==> src/rtl/audio_ch_sched.sv <==
// Double-buffered per-channel sample collector feeding the frame serializer in channel order.
// Issues one sample per cycle over valid/ready from the cycle after a frame tick; stalls hold data.
module audio_ch_sched #(
  parameter int NCH = 8,
  parameter int DW  = 32
) (
  input  logic          iclk,
  input  logic          irst,
  input  logic [DW-1:0] ich_data,
  input  logic [3:0]    ich_num,
  input  logic          ich_data_valid,
  input  logic          iframe_tick,
  output logic [DW-1:0] osmp_data,
  output logic [3:0]    osmp_num,
  output logic          osmp_valid,
  input  logic          ismp_ready,
  output logic          ounderrun,
  output logic          ooverrun,
  output logic          orange_err,
  output logic          oframe_late
);

  localparam logic [4:0] NCH5 = 5'(NCH);
  localparam logic [3:0] LAST = 4'(NCH - 1);

  typedef enum logic {IDLE, SEND} state_t;

  state_t         state, state_nx;
  logic [3:0]     idx, idx_nx;
  logic           wsel, wsel_nx;
  logic [NCH-1:0] mask0, mask1;
  logic [DW-1:0]  bank0 [NCH];
  logic [DW-1:0]  bank1 [NCH];

  logic           in_range, swap, xfer, rd_bit;
  logic [NCH-1:0] dec, wr_vec, wmask, rmask;
  logic [DW-1:0]  rd_word;

  always_comb begin
    in_range = {1'b0, ich_num} < NCH5;
    swap     = (state == IDLE) && iframe_tick;
    wsel_nx  = wsel ^ swap;
    wmask    = wsel ? mask1 : mask0;
    rmask    = wsel ? mask0 : mask1;
    for (int c = 0; c < NCH; c++) dec[c] = (ich_num == 4'(c));
    wr_vec   = (ich_data_valid && in_range) ? dec : '0;
  end

  // Read bank is the one not selected for writing.
  always_comb begin
    rd_word = '0;
    rd_bit  = 1'b0;
    for (int c = 0; c < NCH; c++) begin
      if (idx == 4'(c)) begin
        rd_word = wsel ? bank0[c] : bank1[c];
        rd_bit  = rmask[c];
      end
    end
  end

  assign osmp_valid = (state == SEND);
  assign osmp_num   = osmp_valid ? idx : 4'd0;
  assign osmp_data  = (osmp_valid && rd_bit) ? rd_word : '0;
  assign xfer       = osmp_valid && ismp_ready;

  always_comb begin
    state_nx = state;
    idx_nx   = idx;
    case (state)
      IDLE: if (iframe_tick) begin
        state_nx = SEND;
        idx_nx   = 4'd0;
      end
      SEND: if (xfer) begin
        if (idx == LAST) begin
          state_nx = IDLE;
          idx_nx   = 4'd0;
        end else begin
          idx_nx = idx + 4'd1;
        end
      end
      default: begin
        state_nx = IDLE;
        idx_nx   = 4'd0;
      end
    endcase
  end

  always_ff @(posedge iclk or posedge irst) begin
    if (irst) begin
      state <= IDLE;
      idx   <= 4'd0;
    end else begin
      state <= state_nx;
      idx   <= idx_nx;
    end
  end

  // On a swap the new write bank's mask restarts from this cycle's write alone.
  always_ff @(posedge iclk or posedge irst) begin
    if (irst) begin
      wsel  <= 1'b0;
      mask0 <= '0;
      mask1 <= '0;
    end else begin
      wsel <= wsel_nx;
      if (swap) begin
        if (wsel) mask0 <= wr_vec;
        else      mask1 <= wr_vec;
      end else begin
        if (wsel) mask1 <= mask1 | wr_vec;
        else      mask0 <= mask0 | wr_vec;
      end
    end
  end

  always_ff @(posedge iclk) begin
    for (int c = 0; c < NCH; c++) begin
      if (wr_vec[c]) begin
        if (wsel_nx) bank1[c] <= ich_data;
        else         bank0[c] <= ich_data;
      end
    end
  end

  always_ff @(posedge iclk or posedge irst) begin
    if (irst) begin
      ounderrun   <= 1'b0;
      ooverrun    <= 1'b0;
      orange_err  <= 1'b0;
      oframe_late <= 1'b0;
    end else begin
      ounderrun   <= swap && !(&wmask);
      ooverrun    <= !swap && (|(wr_vec & wmask));
      orange_err  <= ich_data_valid && !in_range;
      oframe_late <= iframe_tick && (state == SEND);
    end
  end

endmodule

==> config.mk <==
export PLATFORM = asap7
export DESIGN_NAME = audio_ch_sched
export DESIGN_NICKNAME = d
export VERILOG_FILES = /design/src/rtl/audio_ch_sched.sv
export SDC_FILE = /design/constraint.sdc
export NUM_CORES = 1
export LEC_CHECK = 0
export BUFFER_PORTS_ARGS = -buffer_cell BUFx4_ASAP7_75t_R
export CORE_UTILIZATION = 60
export CORNER = BC
export CTS_CLUSTER_DIAMETER = 25
export DETAILED_ROUTE_END_ITERATION = 10
export PLACE_DENSITY_LB_ADDON = 0.15
export SYNTH_ARGS = -nofsm -noshare
export SYNTH_HDL_FRONTEND = slang
export SYNTH_SLANG_ARGS = --single-unit
==> constraint.sdc <==
# times in ps, capacitances in fF
create_clock -name iclk -period 506 [get_ports iclk]
set_input_delay 25.3 -clock iclk [delete_from_list [all_inputs] [get_ports iclk]]
set_output_delay 25.3 -clock iclk [all_outputs]
set_load 0.5 [all_outputs]
==> asap7_excerpts/config.mk <==
# Some lines of asap7/config.mk
# A value set with ?= is a default, which the design's own settings replace.
export DONT_USE_CELLS          = *x1p*_ASAP7* *xp*_ASAP7*
export DONT_USE_CELLS          += SDF* ICG*
export IO_PLACER_H             ?= M4
export IO_PLACER_V             ?= M5
export PLACE_DENSITY ?= 0.60
export MIN_ROUTING_LAYER       ?= M2
export MIN_CLK_ROUTING_LAYER   ?= M4
export MAX_ROUTING_LAYER       ?= M7
==> asap7_excerpts/tech.lef <==
# Some lines of asap7/lef/asap7_tech_1x_201209.lef
LAYER M2
  TYPE ROUTING ;
  DIRECTION HORIZONTAL ;
  WIDTH 0.018 ;
  PITCH 0.045 0.036 ;
END M2
LAYER M3
  TYPE ROUTING ;
  DIRECTION VERTICAL ;
  PITCH 0.036 ;
  WIDTH 0.018 ;
END M3
LAYER M4
  TYPE ROUTING ;
  DIRECTION HORIZONTAL ;
  PITCH 0.048 ;
  WIDTH 0.024 ;
END M4
LAYER M5
  TYPE ROUTING ;
  DIRECTION VERTICAL ;
  PITCH 0.048 ;
  WIDTH 0.024 ;
END M5
LAYER M6
  TYPE ROUTING ;
  DIRECTION HORIZONTAL ;
  PITCH 0.064 ;
  WIDTH 0.032 ;
END M6
LAYER M7
  TYPE ROUTING ;
  DIRECTION VERTICAL ;
  PITCH 0.064 ;
  WIDTH 0.032 ;
  TYPE ROUTING ;
  DIRECTION VERTICAL ;
END M7
# Some lines of asap7/lef/asap7sc7p5t_28_R_1x_220121a.lef
SITE asap7sc7p5t
  CLASS CORE ;
  SIZE 0.054 BY 0.270 ;
END asap7sc7p5t
==> asap7_excerpts/setRC.tcl <==
# Some lines of asap7/setRC.tcl
# Resistance in kohm and capacitance in fF, per um of wire. Final timing uses extracted values instead.
set_layer_rc -layer M2 -resistance 4.62311E-02 -capacitance 1.84542E-01
set_layer_rc -layer M3 -resistance 3.63251E-02 -capacitance 1.53955E-01
set_layer_rc -layer M4 -resistance 2.03083E-02 -capacitance 1.89434E-01
set_layer_rc -layer M5 -resistance 1.93005E-02 -capacitance 1.71593E-01
set_layer_rc -layer M6 -resistance 1.18619E-02 -capacitance 1.76146E-01
set_layer_rc -layer M7 -resistance 1.25311E-02 -capacitance 1.47030E-01
set_wire_rc -signal -resistance 3.23151E-02 -capacitance 1.73323E-01
set_wire_rc -clock -resistance 5.13971E-02 -capacitance 1.44549E-01
==> asap7_excerpts/cells.lib <==
/* Excerpt of the cell library that the flow read, with its values unchanged. It holds, for a
   selection of cell families, the type with the most instances after synthesis (run 1). Some cells
   of the worst setup path after layout (run 1) are included. Some of that path's arcs have their
   delay table, with only the index points near the path's slews and loads. Of an arc's conditions,
   only those that set its delay on the path are kept. The other tables are samples, cut to their
   first index points. Units and nominal conditions, the same in each file, are given once. Other
   cells, attributes and tables are omitted. */
/* asap7/lib/NLDM/asap7sc7p5t_AO_RVT_FF_nldm_211120.lib.gz */
library (asap7sc7p5t_AO_RVT_FF_nldm_211120) {
  delay_model : table_lookup;
  capacitive_load_unit (1,ff);
  leakage_power_unit : "1pW";
  time_unit : "1ps";
  voltage_unit : "1V";
  nom_temperature : 0;
  nom_voltage : 0.77;
  operating_conditions (PVT_0P77V_0C) {
    process : 1;
    temperature : 0;
    voltage : 0.77;
  }
  lu_table_template (delay_template_7x7_x1) {
    variable_1 : input_net_transition;
    variable_2 : total_output_net_capacitance;
  }
  cell (AO21x1_ASAP7_75t_R) {
    area : 0.08748;
    leakage_power () {
      value : 82.0151;
    }
    pin (Y) {
      direction : output;
      function : "(A1 * A2) + (B)";
    }
    pin (A1) {
      direction : input;
      capacitance : 0.620008;
      rise_capacitance : 0.620008;
      fall_capacitance : 0.611597;
    }
    pin (A2) {
      direction : input;
      capacitance : 0.634173;
      rise_capacitance : 0.634173;
      fall_capacitance : 0.634001;
    }
    pin (B) {
      direction : input;
      capacitance : 0.634463;
      rise_capacitance : 0.626818;
      fall_capacitance : 0.634463;
    }
  }
  cell (AO33x2_ASAP7_75t_R) {
    area : 0.1458;
    pin (Y) {
      direction : output;
      function : "(A1 * A2 * A3) + (B1 * B2 * B3)";
      timing () {
        related_pin : "B1";
        timing_sense : positive_unate;
        timing_type : combinational;
        when : "(A1 * A2 * !A3 * B2 * B3)";
        cell_fall (delay_template_7x7_x1) {
          index_1 ("80, 160, 320");
          index_2 ("1.44, 2.88, 5.76");
          values ( \
            "47.4936, 50.5906, 55.469", \
            "61.3048, 64.7659, 69.9613", \
            "81.2271, 85.0235, 90.5851" \
          );
        }
      }
    }
    pin (A1) {
      direction : input;
      capacitance : 0.545852;
      rise_capacitance : 0.540959;
      fall_capacitance : 0.545852;
    }
    pin (A2) {
      direction : input;
      capacitance : 0.48147;
      rise_capacitance : 0.48147;
      fall_capacitance : 0.478782;
    }
    pin (A3) {
      direction : input;
      capacitance : 0.514887;
      rise_capacitance : 0.514887;
      fall_capacitance : 0.511435;
    }
    pin (B1) {
      direction : input;
      capacitance : 0.579361;
      rise_capacitance : 0.578952;
      fall_capacitance : 0.579361;
    }
    pin (B2) {
      direction : input;
      capacitance : 0.521092;
      rise_capacitance : 0.521092;
      fall_capacitance : 0.514242;
    }
    pin (B3) {
      direction : input;
      capacitance : 0.542474;
      rise_capacitance : 0.542474;
      fall_capacitance : 0.534776;
    }
  }
}
/* asap7/lib/NLDM/asap7sc7p5t_INVBUF_RVT_FF_nldm_220122.lib.gz */
library (asap7sc7p5t_INVBUF_RVT_FF_nldm_211120) {
  cell (INVx1_ASAP7_75t_R) {
    area : 0.04374;
    leakage_power () {
      value : 32.6162;
    }
    pin (Y) {
      direction : output;
      function : "!A";
    }
    pin (A) {
      direction : input;
      capacitance : 0.683716;
      rise_capacitance : 0.683678;
      fall_capacitance : 0.683716;
    }
  }
}
/* asap7/lib/NLDM/asap7sc7p5t_OA_RVT_FF_nldm_211120.lib.gz */
library (asap7sc7p5t_OA_RVT_FF_nldm_211120) {
  lu_table_template (delay_template_7x7_x1) {
    variable_1 : input_net_transition;
    variable_2 : total_output_net_capacitance;
  }
  cell (OA211x2_ASAP7_75t_R) {
    area : 0.11664;
    leakage_power () {
      value : 109.87;
    }
    pin (Y) {
      direction : output;
      function : "(A1 * B * C) + (A2 * B * C)";
      timing () {
        related_pin : "C";
        timing_sense : positive_unate;
        timing_type : combinational;
        when : "(A1 * A2 * B)";
        cell_fall (delay_template_7x7_x1) {
          index_1 ("40, 80, 160, 320");
          index_2 ("1.44, 2.88");
          values ( \
            "39.046, 41.9706", \
            "51.105, 54.2167", \
            "68.6112, 72.0345", \
            "94.7547, 98.6063" \
          );
        }
      }
    }
    pin (A1) {
      direction : input;
      capacitance : 0.541166;
      rise_capacitance : 0.536639;
      fall_capacitance : 0.541166;
    }
    pin (A2) {
      direction : input;
      capacitance : 0.570419;
      rise_capacitance : 0.570067;
      fall_capacitance : 0.570419;
    }
    pin (B) {
      direction : input;
      capacitance : 0.437017;
      rise_capacitance : 0.437017;
      fall_capacitance : 0.430291;
    }
    pin (C) {
      direction : input;
      capacitance : 0.447261;
      rise_capacitance : 0.447261;
      fall_capacitance : 0.439142;
    }
  }
}
/* asap7/lib/NLDM/asap7sc7p5t_SIMPLE_RVT_FF_nldm_211120.lib.gz */
library (asap7sc7p5t_SIMPLE_RVT_FF_nldm_250407) {
  lu_table_template (delay_template_7x7) {
    variable_1 : input_net_transition;
    variable_2 : total_output_net_capacitance;
  }
  power_lut_template (power_template_7x7) {
    variable_1 : input_transition_time;
    variable_2 : total_output_net_capacitance;
  }
  cell (AND3x2_ASAP7_75t_R) {
    area : 0.10206;
    pin (Y) {
      direction : output;
      function : "(A * B * C)";
      timing () {
        related_pin : "C";
        timing_sense : positive_unate;
        timing_type : combinational;
        cell_fall (delay_template_7x7) {
          index_1 ("20, 40");
          index_2 ("23.04, 46.08");
          values ( \
            "44.3059, 71.1028", \
            "49.2704, 76.087" \
          );
        }
      }
    }
    pin (A) {
      direction : input;
      capacitance : 0.654126;
      rise_capacitance : 0.653265;
      fall_capacitance : 0.654126;
    }
    pin (B) {
      direction : input;
      capacitance : 0.612335;
      rise_capacitance : 0.612335;
      fall_capacitance : 0.60135;
    }
    pin (C) {
      direction : input;
      capacitance : 0.645518;
      rise_capacitance : 0.645518;
      fall_capacitance : 0.633676;
    }
  }
  cell (NAND2x1_ASAP7_75t_R) {
    area : 0.08748;
    cell_leakage_power : 73.0228;
    leakage_power () {
      value : 73.0228;
    }
    pin (Y) {
      direction : output;
      function : "(!A) + (!B)";
      internal_power () {
        related_pin : "B";
        rise_power (power_template_7x7) {
          index_1 ("5, 10, 20");
          index_2 ("0.72, 1.44");
          values ( \
            "0.258992, 0.283162", \
            "0.236216, 0.257186", \
            "0.228164, 0.240709" \
          );
        }
      }
    }
    pin (A) {
      direction : input;
      capacitance : 1.07898;
      rise_capacitance : 1.07898;
      fall_capacitance : 1.04531;
    }
    pin (B) {
      direction : input;
      capacitance : 1.08055;
      rise_capacitance : 1.07894;
      fall_capacitance : 1.08055;
    }
  }
  cell (NOR2x2_ASAP7_75t_R) {
    area : 0.1458;
    pin (Y) {
      direction : output;
      function : "(!A * !B)";
      timing () {
        related_pin : "A";
        timing_sense : negative_unate;
        timing_type : combinational;
        cell_fall (delay_template_7x7) {
          index_1 ("20, 40, 80, 160");
          index_2 ("2.88, 5.76, 11.52");
          values ( \
            "13.02, 16.8879, 23.7455", \
            "16.8085, 21.8272, 29.9906", \
            "21.8517, 28.4557, 39.1611", \
            "28.6913, 37.2894, 51.4539" \
          );
        }
      }
    }
    pin (A) {
      direction : input;
      capacitance : 2.10831;
      rise_capacitance : 2.03878;
      fall_capacitance : 2.10831;
    }
    pin (B) {
      direction : input;
      capacitance : 2.22658;
      rise_capacitance : 2.22658;
      fall_capacitance : 2.22236;
    }
  }
  cell (OR4x2_ASAP7_75t_R) {
    area : 0.11664;
    pin (Y) {
      direction : output;
      function : "(A) + (B) + (C) + (D)";
      timing () {
        related_pin : "D";
        timing_sense : positive_unate;
        timing_type : combinational;
        cell_fall (delay_template_7x7) {
          index_1 ("10, 20, 40");
          index_2 ("23.04, 46.08");
          values ( \
            "64.3388, 91.8198", \
            "65.8296, 93.2851", \
            "68.4778, 95.9595" \
          );
        }
      }
    }
    pin (A) {
      direction : input;
      capacitance : 0.656953;
      rise_capacitance : 0.656953;
      fall_capacitance : 0.655805;
    }
    pin (B) {
      direction : input;
      capacitance : 0.61397;
      rise_capacitance : 0.602273;
      fall_capacitance : 0.61397;
    }
    pin (C) {
      direction : input;
      capacitance : 0.611683;
      rise_capacitance : 0.599487;
      fall_capacitance : 0.611683;
    }
    pin (D) {
      direction : input;
      capacitance : 0.629715;
      rise_capacitance : 0.616013;
      fall_capacitance : 0.629715;
    }
  }
}
/* asap7/lib/NLDM/asap7sc7p5t_SEQ_RVT_FF_nldm_220123.lib */
library (asap7sc7p5t_SEQ_RVT_FF_nldm_220123) {
  lu_table_template (delay_template_7x7) {
    variable_1 : input_net_transition;
    variable_2 : total_output_net_capacitance;
  }
  power_lut_template (passive_power_template_7x1) {
    variable_1 : input_transition_time;
  }
  cell (DFFASRHQNx1_ASAP7_75t_R) {
    area : 0.37908;
    pin (QN) {
      direction : output;
      function : "IQN";
      timing () {
        related_pin : "CLK";
        timing_sense : non_unate;
        timing_type : rising_edge;
        cell_rise (delay_template_7x7) {
          index_1 ("5, 10, 20");
          index_2 ("5.76, 11.52");
          values ( \
            "55.9834, 72.4464", \
            "57.5094, 74.0094", \
            "60.2201, 76.7139" \
          );
        }
      }
    }
    pin (CLK) {
      direction : input;
      capacitance : 0.503152;
      rise_capacitance : 0.503152;
      fall_capacitance : 0.502958;
    }
    pin (D) {
      direction : input;
      capacitance : 0.623429;
      rise_capacitance : 0.623429;
      fall_capacitance : 0.620511;
    }
    pin (RESETN) {
      direction : input;
      capacitance : 0.802909;
      rise_capacitance : 0.802909;
      fall_capacitance : 0.800303;
    }
    pin (SETN) {
      direction : input;
      capacitance : 1.16446;
      rise_capacitance : 1.16211;
      fall_capacitance : 1.16446;
    }
    ff (IQN,IQNN) {
      clear : "!SETN";
      clocked_on : "CLK";
      next_state : "!D";
      preset : "!RESETN";
    }
  }
  cell (DFFHQNx1_ASAP7_75t_R) {
    area : 0.2916;
    leakage_power () {
      value : 150.698;
    }
    pin (QN) {
      direction : output;
      function : "IQN";
    }
    pin (CLK) {
      direction : input;
      capacitance : 0.52201;
      rise_capacitance : 0.517449;
      fall_capacitance : 0.52201;
      internal_power () {
        when : "(!D * !QN)";
        fall_power (passive_power_template_7x1) {
          index_1 ("5, 10, 20");
          values ( \
            "0.729938, 0.724046, 0.718802" \
          );
        }
      }
    }
    pin (D) {
      direction : input;
      capacitance : 0.62135;
      rise_capacitance : 0.62135;
      fall_capacitance : 0.619256;
    }
    ff (IQN,IQNN) {
      clocked_on : "CLK";
      next_state : "!D";
    }
  }
}
Word level (Yosys, flattened, before mapping)
Memories as Yosys holds them, arrays and structs flattened.
Index checks and enable logic that the tools add are counted.
- bits in registers: 26
- memories kept: 2
- bits in writable memories: 512
- logic and storage cells: 189
- bits of input ports: 41
- output and inout port bits: 41
- memory list (memory ; words ; width ; read ports ; clocked after memory_dff ; wr ports ; RTL line ; source):
    bank0 ; 8 ; 32 ; 8 ; 0 ; 1 ; 32 ; logic [DW-1:0] bank0 [NCH];
    bank1 ; 8 ; 32 ; 8 ; 0 ; 1 ; 33 ; logic [DW-1:0] bank1 [NCH];
- add/sub/neg operators: 1
- equal/unequal tests: 19
- reductions and logical operators: 33
- muxes and demuxes: 119
- $lt $le $gt $ge: 1
- bitwise operators: 5
- operator list (kind ; number):
    $mux 32 ; 31
    $reduce_or 32->1 ; 14
    $mux 8 ; 9
    $mux 1 ; 59
    $mux 3 ; 14
    $eq 4x3->1 const B ; 8
    $eq 4x2->1 const B ; 4
    $mux 4 ; 4
    $or 8x8->8 ; 2
    $and 8x8->8 ; 1
    $eq 4x1->1 const B ; 2
    $logic_and 1x1->1 ; 8
    $logic_not 4->1 ; 2
    $pmux 4 s2 ; 1
    $reduce_and 8->1 ; 1
    $reduce_or 8->1 ; 1
    $ne 2x2->1 const B ; 3
    $reduce_and 2->1 ; 3
    $add 4x1->4 const B ; 1
    $lt 4x4->1 const B ; 1
    $ne 2x1->1 const B ; 2
    $logic_not 1->1 ; 3
    $pmux 1 s2 ; 1
    $reduce_bool 2->1 ; 1
    other kinds (2) ; 2

Depth between registers and ports, before layout
Gate-level depths: netlist (run 1).
- depth in word-level cells: 14
- gate-level depth with buffers: 9
- mapped depth without buffers: 6

Worst setup path after synthesis (run 1)
OpenSTA, ideal clock, no wires.
- kind: register to output
- from: reg wsel
- to: out osmp_data[10]
- slack: 284.8 ps
- stages on the path, launching flop included: 9
- required time: 480.7 ps
- arrival: 195.9 ps
- path buffers: 3
- cell sequence: DFFASRHQNx1 -> BUFx6f -> INVx6 -> BUFx12f -> NAND2x1 -> AO33x2 -> OR4x2 -> BUFx6f -> OA211x2
- cells in the longest elaborated chain, start to end: 11
- elaborated cells between the ends (all ways): 27
- those cells by class: mux: 26; reduce/logical: 1
- ends and longest elaborated chain (what ; RTL line ; source):
    start, declared ; 30 ; logic wsel, wsel_nx;
    start signal, assigned ; 106 ; wsel <= wsel_nx;
    $mux 8 ; 44 ; rmask = wsel ? mask0 : mask1;
    $mux 1 (8 in a row) ; 54 ; if (idx == 4'(c)) begin
    $logic_and 1x1->1 ; 63 ; assign osmp_data = (osmp_valid && rd_bit) ? rd_word : '0;
    $mux 32 (*) ; 63 ;
    end, declared ; 13 ; output logic [DW-1:0] osmp_data,
Mark *: on every way between the ends. The rest lies on a longest branch, timed or not.

Final worst setup path (run 1)
- from: reg idx[0]
- to: out osmp_data[19]
- cells in the longest elaborated chain, start to end: 11
- elaborated cells between the ends (all ways): 26
- those cells by class: eq/ne: 7; mux: 17; reduce/logical: 2
- ends and longest elaborated chain (what ; RTL line ; source):
    start, declared ; 29 ; logic [3:0] idx, idx_nx;
    start signal, assigned ; 95 ; idx <= idx_nx;
    $logic_not 4->1 ; 54 ;
    $mux 1 (8 in a row) ; 54 ;
    $logic_and 1x1->1 ; 63 ;
    $mux 32 (*) ; 63 ;
Marks and branches as above.

Use of the excerpt's cells after synthesis (run 1)
- cells by type (cell type ; number ; area (sq um)):
    NAND2x1 ; 538 ; 47.064
    DFFHQNx1 ; 512 ; 149.299
    OA211x2 ; 288 ; 33.592
    INVx1 ; 272 ; 11.897
    AO21x1 ; 260 ; 22.745
    DFFASRHQNx1 ; 26 ; 9.856
    NOR2x2 ; 5 ; 0.729
    AO33x2 ; 4 ; 0.583
    AND3x2 ; 2 ; 0.204
    OR4x2 ; 1 ; 0.117
    types not in the excerpt (26) ; 907 ; 84.622
    total ; 2815 ; 360.709

Slew, load and delay along the final worst setup path (run 1)
Loads are pin plus wire capacitance. Wire resistance can move a delay away from a plain table lookup.
- kind: register to output
- clock arrival at the launching flip-flop: 75.9 ps
- arcs (cell type ; arc ; edge in and out ; input wire delay (ps) ; input slew (ps) ; fanout ; load capacitance (fF) ; cell delay (ps) ; arrival at the output (ps)):
    DFFASRHQNx1 ; CLK -> QN ; rise -> rise ; 0.0 ; 14.7 ; 9 ; 9.53 ; 68.7 ; 144.6
    NOR2x2 ; A -> Y ; rise -> fall ; 2.2 ; 68.9 ; 4 ; 2.90 ; 20.4 ; 167.2
    AND3x2 ; C -> Y ; fall -> fall ; 0.3 ; 23.1 ; 34 ; 32.56 ; 49.5 ; 216.9
    AO33x2 ; B1 -> Y ; fall -> fall ; 4.8 ; 95.2 ; 1 ; 0.76 ; 48.6 ; 270.4
    OR4x2 ; D -> Y ; fall -> fall ; 0.1 ; 11.0 ; 32 ; 28.90 ; 64.7 ; 335.1
    OA211x2 ; C -> Y ; fall -> fall ; 17.4 ; 101.9 ; 1 ; 0.66 ; 54.2 ; 406.6
    BUFx4 ; A -> Y ; fall -> fall ; 0.1 ; 14.2 ; 1 ; 0.75 ; 20.0 ; 426.6
- arrival: 426.7 ps
- required time: 480.7 ps
- slack: 54.0 ps

==> results of run 1 <==
## flip-flops by register name (all words and copies together) (netlist names)
register,count
bank0,256
bank1,256
mask0,8
mask1,8
idx,4
oframe_late,1
ooverrun,1
orange_err,1
osmp_valid,1
ounderrun,1
wsel,1
## layer usage
metal  global-route usage (%)  share of wire (%)  wire [um]  vias to the layer above
M6                          0                  0          0                        0
M1                          -                  -          -                     9393
M3                      26.22                 49       3727                     1474
M7                          0                  0          0                        -
M2                      32.55                 39       3021                    13630
M5                      1.452                1.6        126                        0
M4                      1.906                 10        805                      115
## power groups by stage
stage	registers (W)	logic (W)	clock network, W
floorplan	0.00320	0.00232	0
global placement	0.00325	0.00266	0
detailed placement	0.00326	0.00268	0
CTS	0.00320	0.00272	0.00124
global route	0.00323	0.00286	0.00128
finish	0.00320	0.00276	0.00123
## area by class of cell
cell class                      count  area share (%)
Tie cell                           26          0.2998
Inverter                          276           3.213
Timing Repair Buffer              229           5.331
Multi-Input combinational cell   1754           44.55
Tap cell                          180           1.384
Sequential cell                   538           41.96
Clock buffer                       46           3.152
Clock inverter                      5          0.1076
## kinds of logic (layout without fill, tap and decap cells)
group,Yosys count,after routing
simple gates,914,914
compound gates,839,839
flops,538,538
buf+inv,522,556
other cells,1,26
xor+xnor,1,1
## worst max-delay path, stage by stage (launching register included)
cell	delay [ps]
DFFASRHQNx1	69
NOR2x2	20
AND3x2	49
AO33x2	49
OR4x2	65
OA211x2	54
BUFx4	20
## synthesized netlist by cell type (all sizes together)
cell,instances
AND2,46
INV,276
OR4,70
DFFHQN,512
OA211,288
DFFASRHQN,26
AOI22,1
OA21,257
AOI221,1
BUF,246
AOI21,1
OR3,3
AND4,6
OR2,8
OAI21,18
XNOR2,1
NAND2,538
OAI22,9
AO21,260
NOR2,165
TIEHI,1
AND3,69
AO33,4
OR5,7
AND5,2
## metrics by stage
stage               hold slack (ps)  worst slack (ps)  cells  instance area [um2]  power (W)
floorplan                     24.63             284.8   2840                361.8   0.005520
global placement              35.08             147.0   2895                359.1   0.005913
detailed placement            35.37             138.8   2895                359.1   0.005943
CTS                         0.02112             55.85   3049                378.9   0.007157
global route                 0.2100             42.23   3054                379.3   0.007368
finish                        2.671             53.99   3054                379.3   0.007190
## worst max-delay path by stage
stage           start       endpoint  slack, ps  cells after the start
4_1_cts        idx[0]  osmp_data[18]         56                      6
2_1_floorplan    wsel  osmp_data[10]        285                      8
6_report       idx[0]  osmp_data[19]         54                      6
3_5_place_dp   idx[0]  osmp_data[18]        139                      6
3_3_place_gp   idx[0]  osmp_data[19]        147                      6
5_1_grt        idx[0]  osmp_data[19]         42                      6
==> summary.md, run 1 <==
| Metric | Value |
|---|---|
| Min-delay worst type | `input pin to flop` |
| CP Data Required Time | `481 ps` |
| Leakage power | `255.0 nW` |
| Clock Skew | `9.484 ps` |
| Gp weighted congestion | `0.5586` |
| Internal power | `0.004961 W` |
| HPWL after DPL | `4.408 mm` |
| Num CTS Buffers | `28` |
| RSZ-0062 raised after global routing | `no` |
| Leading cell type in the layout, fill and taps excluded | `NAND2x1` |
| CTS tree | `built` |
| # hold bufs at CTS | `103` |
| Syn Inst Count | `2815` |
| CP Capture Type | `output port` |
| Synth top area cells | `DFFHQNx1, NAND2x1, OA211x2, OA21x2, AO21x1` |
| Sink Count | `538` |
| Footprint of the multi-input gates | `169.0 um2` |
| Routed length per placed instance | `2.515 um` |
| Worst R2R Setup Slack | `131 ps` |
| Synth warn | `1` |
| Switching Power | `0.002229 W` |
| Share of post-route cells with drive strength above 1 | `31.28%` |
| Die span in x | `26.52 um` |
| Startpoint Class | `flop` |
| Post-Route WL | `7.680 mm` |
| Combinational Power Share | `38.3%` |
| Worst reg-to-reg path cell count | `7` |
| Root buffer cell | `BUFx8` |
| Hold Vio Cnt, Final | `0` |
| Switching Share | `31.00%` |
| Row cnt | `90` |
| Largest net degree at the start of global routing | `119` |
| Hold path endpoint | `bank0[0][84]` |
| Worst hold path startpoint | `ich_data[20]` |
| Largest family of logic cells by synthesized area | `compound AO/OA/AOI/OAI gates` |
| Post-route antenna net violation count | `0` |
| Reg2reg end | `bank1[0][62]` |
| Clock power share | `17.1%` |
| Crit share post-route | `89.33%` |
| Simple-gate share of the synthesized area | `22.66%` |
| Via count | `24610` |
| Vias in the first global route | `21670` |
| Sum of negative setup slack | `0 ps` |
| Fmax | `2212 MHz` |
| Vias/cell | `8.059` |
| Final core utilization | `63.81%` |
| Max-cap violation count | `0` |
| Status | `completed` |
| Seq/Total Area, Yosys | `44.12%` |
| FF+latch area | `159.2 um2` |
| Port buffer count | `81` |
| Synth top area share | `41.39%` |
| Drt drc | `0` |
| Synth-to-layout area growth | `5.158%` |
| # H-tree levels | `1` |
| Adder-Cell Fraction of Synth Area | `0%` |
| GRT Total Usage | `12.81%` |
| Ports | `82` |
| Critical path arrival | `427 ps` |
| GR Overflow Total | `0` |
| Crit path kind | `flop to output port` |
| Initial core utilization | `60.68%` |
| ANT cells | `0` |
| CP max FO | `34` |
| Worst-path clk slew | `15 ps` |
| Fillers | `3039` |
| Clock buffer depth | `3` |
| Hold Crit Depth | `5` |
| Compound-Gate Fraction of Synth Area | `24.13%` |
| Maximum vdd drop | `7.782 mV` |
| Synthesized flop and latch total | `538` |
| Worst Max-Slew Pin Slew | `319.2 ps` |
| Xor-xnor portion of the synthesized cell area | `0.04446%` |
| Post-synth top area cell | `DFFHQNx1` |
| Crit path time final | `452.0 ps` |
| Initial DRC count | `545` |
| Post-synthesis cell area | `360.7 um2` |
| Slew Limit Fails | `0` |
| Worst rel slew slack | `0.2377%` |
| Syn avg cell area | `0.1281 um2` |
| Post-CTS Setup Bufs | `0` |
| Pwr Density | `18950 nW/um2` |
| DRT Pass-1 Iters | `4` |
| Worst r2r src | `osmp_valid` |
| Global-route wire length before repair | `11.69 mm` |
| Seq pwr share | `44.5%` |
| Cell variety after synth | `36` |
| Fin nets | `2894` |
| Final Setup Violations | `0` |
| Chip height | `26.52 um` |
| Clock Latency Late Sink | `76 ps` |
| Core Region | `594.4 um2` |
| Commonest non-fill, non-tap cells in the layout | `NAND2x1, DFFHQNx1, OA211x2` |
| Die area | `703.3 um2` |
| Post-CTS Resized | `0` |
(Power assumes the default switching activity.)
==> run 2: changes to the inputs <==
Settings changed: BUFFER_PORTS_ARGS -buffer_cell BUFx4_ASAP7_75t_R to not set, CORE_UTILIZATION 60 to 55, DONT_BUFFER_PORTS set to 1.
==> run 2 against run 1 <==
Net effect:
- the run now ends with max-slew violations unresolved
- die area increased by 8.4%
- clock power is 3% higher
- clock-buffer cell count stayed put
- wire length rose by 6.0%
- sequential share of layout area shrank 0.28 points
- setup slack improved by 3.0 ps
- maximum frequency rose by 0.67%
- sequential power about the same
- critical path type unchanged
- critical endpoint is now osmp_data[16]
- largest power group unchanged
==> summary.md, run 2 (synthesis gave the netlist of run 1 again) <==
| Metric | Value |
|---|---|
| DRT Pass-1 Iters | `6` |
| Leakage power | `255.1 nW` |
| Max-cap violation count | `0` |
| Internal power | `0.004829 W` |
| Crit path kind | `flop to output port` |
| Placed cell area | `352.1 um2` |
| Leading cell type in the layout, fill and taps excluded | `NAND2x1` |
| Startpoint Class | `flop` |
| CP max FO | `34` |
| GRT Total Usage | `12.51%` |
| Worst Max-Slew Pin Slew | `325.3 ps` |
| Worst rel slew slack | `-1.671%` |
| Setup WS pre-CTS | `132.0 ps` |
| Die area | `762.3 um2` |
| Wire length on M3 | `3.928 mm` |
| Post-Route WL | `8.142 mm` |
| M4 routed WL | `695 um` |
| HPWL after DPL | `4.373 mm` |
| Post-route antenna net violation count | `0` |
| Critical-path cell list | `NOR2x2 > AND3x2 > AO33x2 > OR4x2 > OA211x2` |
| Worst hold path startpoint | `ich_data[1]` |
| CP Capture Type | `output port` |
| Worst reg-to-reg path cell count | `8` |
| Root buffer cell | `BUFx8` |
| Hold Crit Depth | `5` |
| Row cnt | `94` |
| Fmax | `2227 MHz` |
| Final Setup Violations | `0` |
| Gp weighted congestion | `0.5623` |
| Via count | `24950` |
| Min-delay worst type | `input pin to flop` |
| Seq pwr share | `45.3%` |
| Initial DRC count | `531` |
| Worst R2R Setup Slack | `112 ps` |
| Vias in the first global route | `22170` |
| Vias/cell | `7.933` |
| CP max stage cell | `DFFASRHQNx1` |
| Fillers | `3405` |
| Crit path largest cell delay | `69 ps` |
| Critical path arrival | `424 ps` |
| Commonest non-fill, non-tap cells in the layout | `NAND2x1, DFFHQNx1, OA211x2` |
| Largest net degree at the start of global routing | `147` |
| Failing checks | `max-slew violations` |
| Synth-to-layout area growth | `5.861%` |
| Routed length per placed instance | `2.589 um` |
| # H-tree levels | `1` |
| Post-route design area | `381.9 um2` |
| Hold path endpoint | `bank0[0][97]` |
| Switching Power | `0.002237 W` |
| Switching Share | `31.66%` |
| GR Overflow Total | `0` |
| Clock buffer depth | `3` |
| ANT cells | `0` |
| Worst setup margin | `56.98 ps` |
| Hold Vio Cnt, Final | `0` |
| Worst r2r src | `wsel` |
| Num CTS Buffers | `28` |
| Initial core utilization | `55.64%` |
| Port buffer count | `0` |
| WL M2 | `3.368 mm` |
| Crit path time final | `449.0 ps` |
| Die span in x | `27.61 um` |
| Core Region | `648.3 um2` |
| Maximum vdd drop | `5.836 mV` |
| Clock power share | `17.9%` |
| Chip height | `27.61 um` |
| Biggest registers after layout | `bank0 (256), bank1 (256)` |
| RSZ-0062 raised after global routing | `no` |
| Share of post-route cells with drive strength above 1 | `32.11%` |
| Crit share post-route | `88.74%` |
| Sink Count | `538` |
| Status | `complete, but fails checks` |
| Reg2reg end | `bank0[1][100]` |
| Post-CTS Resized | `0` |
| CP Data Required Time | `481 ps` |
| Sum of negative setup slack | `0 ps` |
| Slew Limit Fails | `21` |
| Drt drc | `0` |
| Ports | `82` |
| Fin nets | `2928` |
| Post-CTS Setup Bufs | `0` |
| Worst-path clk slew | `16 ps` |
| Combinational Power Share | `36.7%` |
| Clock Latency Late Sink | `79 ps` |
| CTS tree | `built` |
| Clock Skew | `10.83 ps` |
| Pwr Density | `18510 nW/um2` |
| Final core utilization | `58.90%` |
| Global-route wire length before repair | `12.30 mm` |
| # hold bufs at CTS | `228` |
[run 2: cell types whose count changed in the layout (fill, tap and decap cells not counted), sizes merged]
cell	before	now
BUF	275	309
INV	281	282
[run 2: worst max path at each step]
stage,start,endpoint,slack (ps),cells past startpoint
after floorplan,wsel,osmp_data[10],285,8
after global placement,wsel,bank1[1][57],136,6
after detailed placement,wsel,bank1[1][60],132,6
after CTS,idx[0],osmp_data[18],62,5
after global routing,idx[0],osmp_data[16],50,5
final,idx[0],osmp_data[16],57,5
[run 2: final cells by class]
type                    count  area, um2  area share, %
multi-input cells        1754      169.0          44.26
well taps                 236      6.882          1.802
clock inverters             6     0.5540         0.1451
repair buffers            263      20.72          5.426
tie cells                  26      1.137         0.2978
inverters                 276      12.19          3.192
flip-flops and latches    538      159.2          41.68
clock buffers              46      12.22          3.200
[run 2: worst max-delay path, delay by kind of cell (launching register included)]
family           cells  cell delay [ps]
AO/OA/AOI/OAI        2              110
flip-flops           1               69
AND/OR/NAND/NOR      3              139
[run 2: per-stage QoR]
step,hold WS (ps),std cells,total power [W]
after floorplan,24.63,2840,0.005520
after CTS,0.1571,3143,0.007050
after global placement,26.41,2863,0.005686
after detailed placement,26.55,2863,0.005710
after global routing,0.6091,3145,0.007253
final,1.912,3145,0.007066
[run 2: power by group through the flow]
stage | clock, W | sequential (W) | combinational [W]
floorplan | 0 | 0.00320 | 0.00232
global placement | 0 | 0.00326 | 0.00243
detailed placement | 0 | 0.00326 | 0.00245
CTS | 0.00127 | 0.00321 | 0.00257
global route | 0.00131 | 0.00324 | 0.00271
finish | 0.00127 | 0.00320 | 0.00260
[run 2: routing by layer]
layer	up-vias	share of wire, %	track usage [%]
M2	13980	41	31.88
M7	-	0	0
M4	119	8.5	1.853
M6	0	0	0
M5	0	1.8	1.536
M1	9462	-	-
M3	1389	48	25.55
==> run 3: changes to the inputs <==
Settings changed: MAX_ROUTING_LAYER set to M5, REMOVE_ABC_BUFFERS set to 1.
==> run 3 against run 2 <==
Net effect:
- the run now ends clean
- critical path depth did not move
- hold slack got worse by 1.1 ps
- sequential cell count did not move
- sequential power barely moved
- combinational power about the same
- die area is the same
- register-to-register slack better by 17 ps
- non-clock buffer count rose by 9
- maximum frequency grew 1.0%
- utilization rose by 0.18 points
- via count did not move
- clock power about the same
==> summary.md, run 3 (synthesis gave the netlist of run 1 again) <==
| Metric | Value |
|---|---|
| Fin nets | `2937` |
| Min-delay worst type | `input pin to flop` |
| Worst-path clk slew | `20 ps` |
| CTS tree | `built` |
| Commonest non-fill, non-tap cells in the layout | `NAND2x1, DFFHQNx1, OA211x2` |
| Hold Vio Cnt, Final | `0` |
| Max-cap violation count | `0` |
| ANT cells | `0` |
| Sink Count | `538` |
| Clock Skew | `9.797 ps` |
| DR top layer | `M5` |
| Gp weighted congestion | `0.6049` |
| Chip height | `27.61 um` |
| Drt drc | `0` |
| Maximum vdd drop | `6.524 mV` |
| Crit path kind | `flop to output port` |
| CP max stage cell | `OA211x2` |
| GR Overflow Total | `0` |
| Core Region | `648.3 um2` |
| CP Capture Type | `output port` |
| HPWL after DPL | `4.433 mm` |
| Root buffer cell | `BUFx8` |
| Worst path buffer plus inverter count | `2` |
| Global-route wire length before repair | `12.26 mm` |
| Biggest registers after layout | `bank0 (256), bank1 (256)` |
| Share of post-route cells with drive strength above 1 | `32.32%` |
| Routed length per placed instance | `2.545 um` |
| Final core utilization | `59.09%` |
| Worst rel slew slack | `5.311%` |
| Row cnt | `94` |
| CP max FO | `108` |
| Final cell count without fillers | `3154` |
| Startpoint Class | `flop` |
| Die area | `762.3 um2` |
| Vias/cell | `7.910` |
| Placed Cells | `2877` |
| Fmax | `2249 MHz` |
| Initial DRC count | `625` |
| Crit path largest cell delay | `66 ps` |
| Post-CTS Resized | `0` |
| Placed cell area | `353.1 um2` |
| Setup WS pre-CTS | `156.4 ps` |
| DRT Pass-1 Iters | `4` |
| Post-route design area | `383.0 um2` |
| Slew Limit Fails | `0` |
| CP dominant cell by count | `OA211x2` |
| WL M2 | `3.336 mm` |
| GRT Total Usage | `16.15%` |
| Crit path time final | `444.6 ps` |
| Port buffer count | `0` |
| Post-Route WL | `8.027 mm` |
| Post-route antenna net violation count | `0` |
| Clock buffer depth | `3` |
| Leading cell type in the layout, fill and taps excluded | `NAND2x1` |
| Synth-to-layout area growth | `6.188%` |
| Status | `completed` |
| CP Data Required Time | `481 ps` |
| Wire length on M3 | `3.859 mm` |
| Final Setup Violations | `0` |
| Vias in the first global route | `22300` |
| Via count | `24950` |
| Critical-path cell list | `BUFx3 > BUFx6f > OA211x2 > OR4x1 > OA211x2` |
| M4 routed WL | `748 um` |
| Ports | `82` |
| Num CTS Buffers | `28` |
| Worst Max-Slew Pin Slew | `303.0 ps` |
| Crit path max-delay family | `compound AO/OA/AOI/OAI gates` |
| Clock Latency Late Sink | `77 ps` |
| Largest net degree at the start of global routing | `113` |
| Worst setup margin | `61.42 ps` |
| Initial core utilization | `55.64%` |
| # H-tree levels | `1` |
| Leakage power | `256.8 nW` |
| Critical path arrival | `419 ps` |
| Die span in x | `27.61 um` |
| RSZ-0062 raised after global routing | `no` |
| Pwr Density | `18470 nW/um2` |
| Final Power | `0.007076 W` |
| Crit share post-route | `87.86%` |
==> run 3: timing repair <==
item,in CTS,in global routing
setup buffers,0,0
hold endpoints to repair,564,0
hold buffers,224,0
==> run 3: worst paths after layout <==
kind / end / slack, ps / from / depth (start not counted)
setup / recovery: osmp_data[22] / 61 / wsel / 5
hold / removal: bank0[0][89] / 0.8 / ich_data[25] / 5
setup reg to reg: bank0[0][119] / 129 / osmp_valid / 7
hold reg to reg: bank1[1][126] / 36 / bank1[1][126] / 1
max in group asynchronous: mask0[0] / 468 / irst / 6
min in group asynchronous: oframe_late / 12 / irst / 6
==> run 3: metrics by stage <==
stage | TNS [ps] | hold slack, ps
3_5_place_dp | 0 | 26.66
4_1_cts | 0 | 0.04977
3_3_place_gp | 0 | 26.82
2_1_floorplan | -565473 | 24.63
6_report | 0 | 0.8074
5_1_grt | 0 | 0.9269
==> run 3: cell type report <==
cell class	instances	area (um2)
inverter	276	12.19
tie	26	1.137
clock inverter	8	0.9623
multi-input combinational	1754	169.0
clock buffer	44	12.31
sequential	538	159.2
timing repair buffer	272	21.40
fill	3350	265.2
tap	236	6.882
==> run 3: routing by layer <==
layer	up-vias	GRT usage (%)
M4	98	1.848
M3	1355	25.43
M2	14020	31.82
M1	9480	-
M7	-	-
M6	0	-
M5	0	1.106
==> run 3: worst min-delay path: stages <==
cell,delay [ps]
BUFx2,10
BUFx2,12
BUFx2,17
AND2x2,16
AO21x1,12
==> run 3: where the power goes <==
part / internal (W) / switching, W
logic: 0.00141 / 0.00117
registers: 0.00272 / 0.000481
clock network: 0.000702 / 0.000585
total: 0.00484 / 0.00224
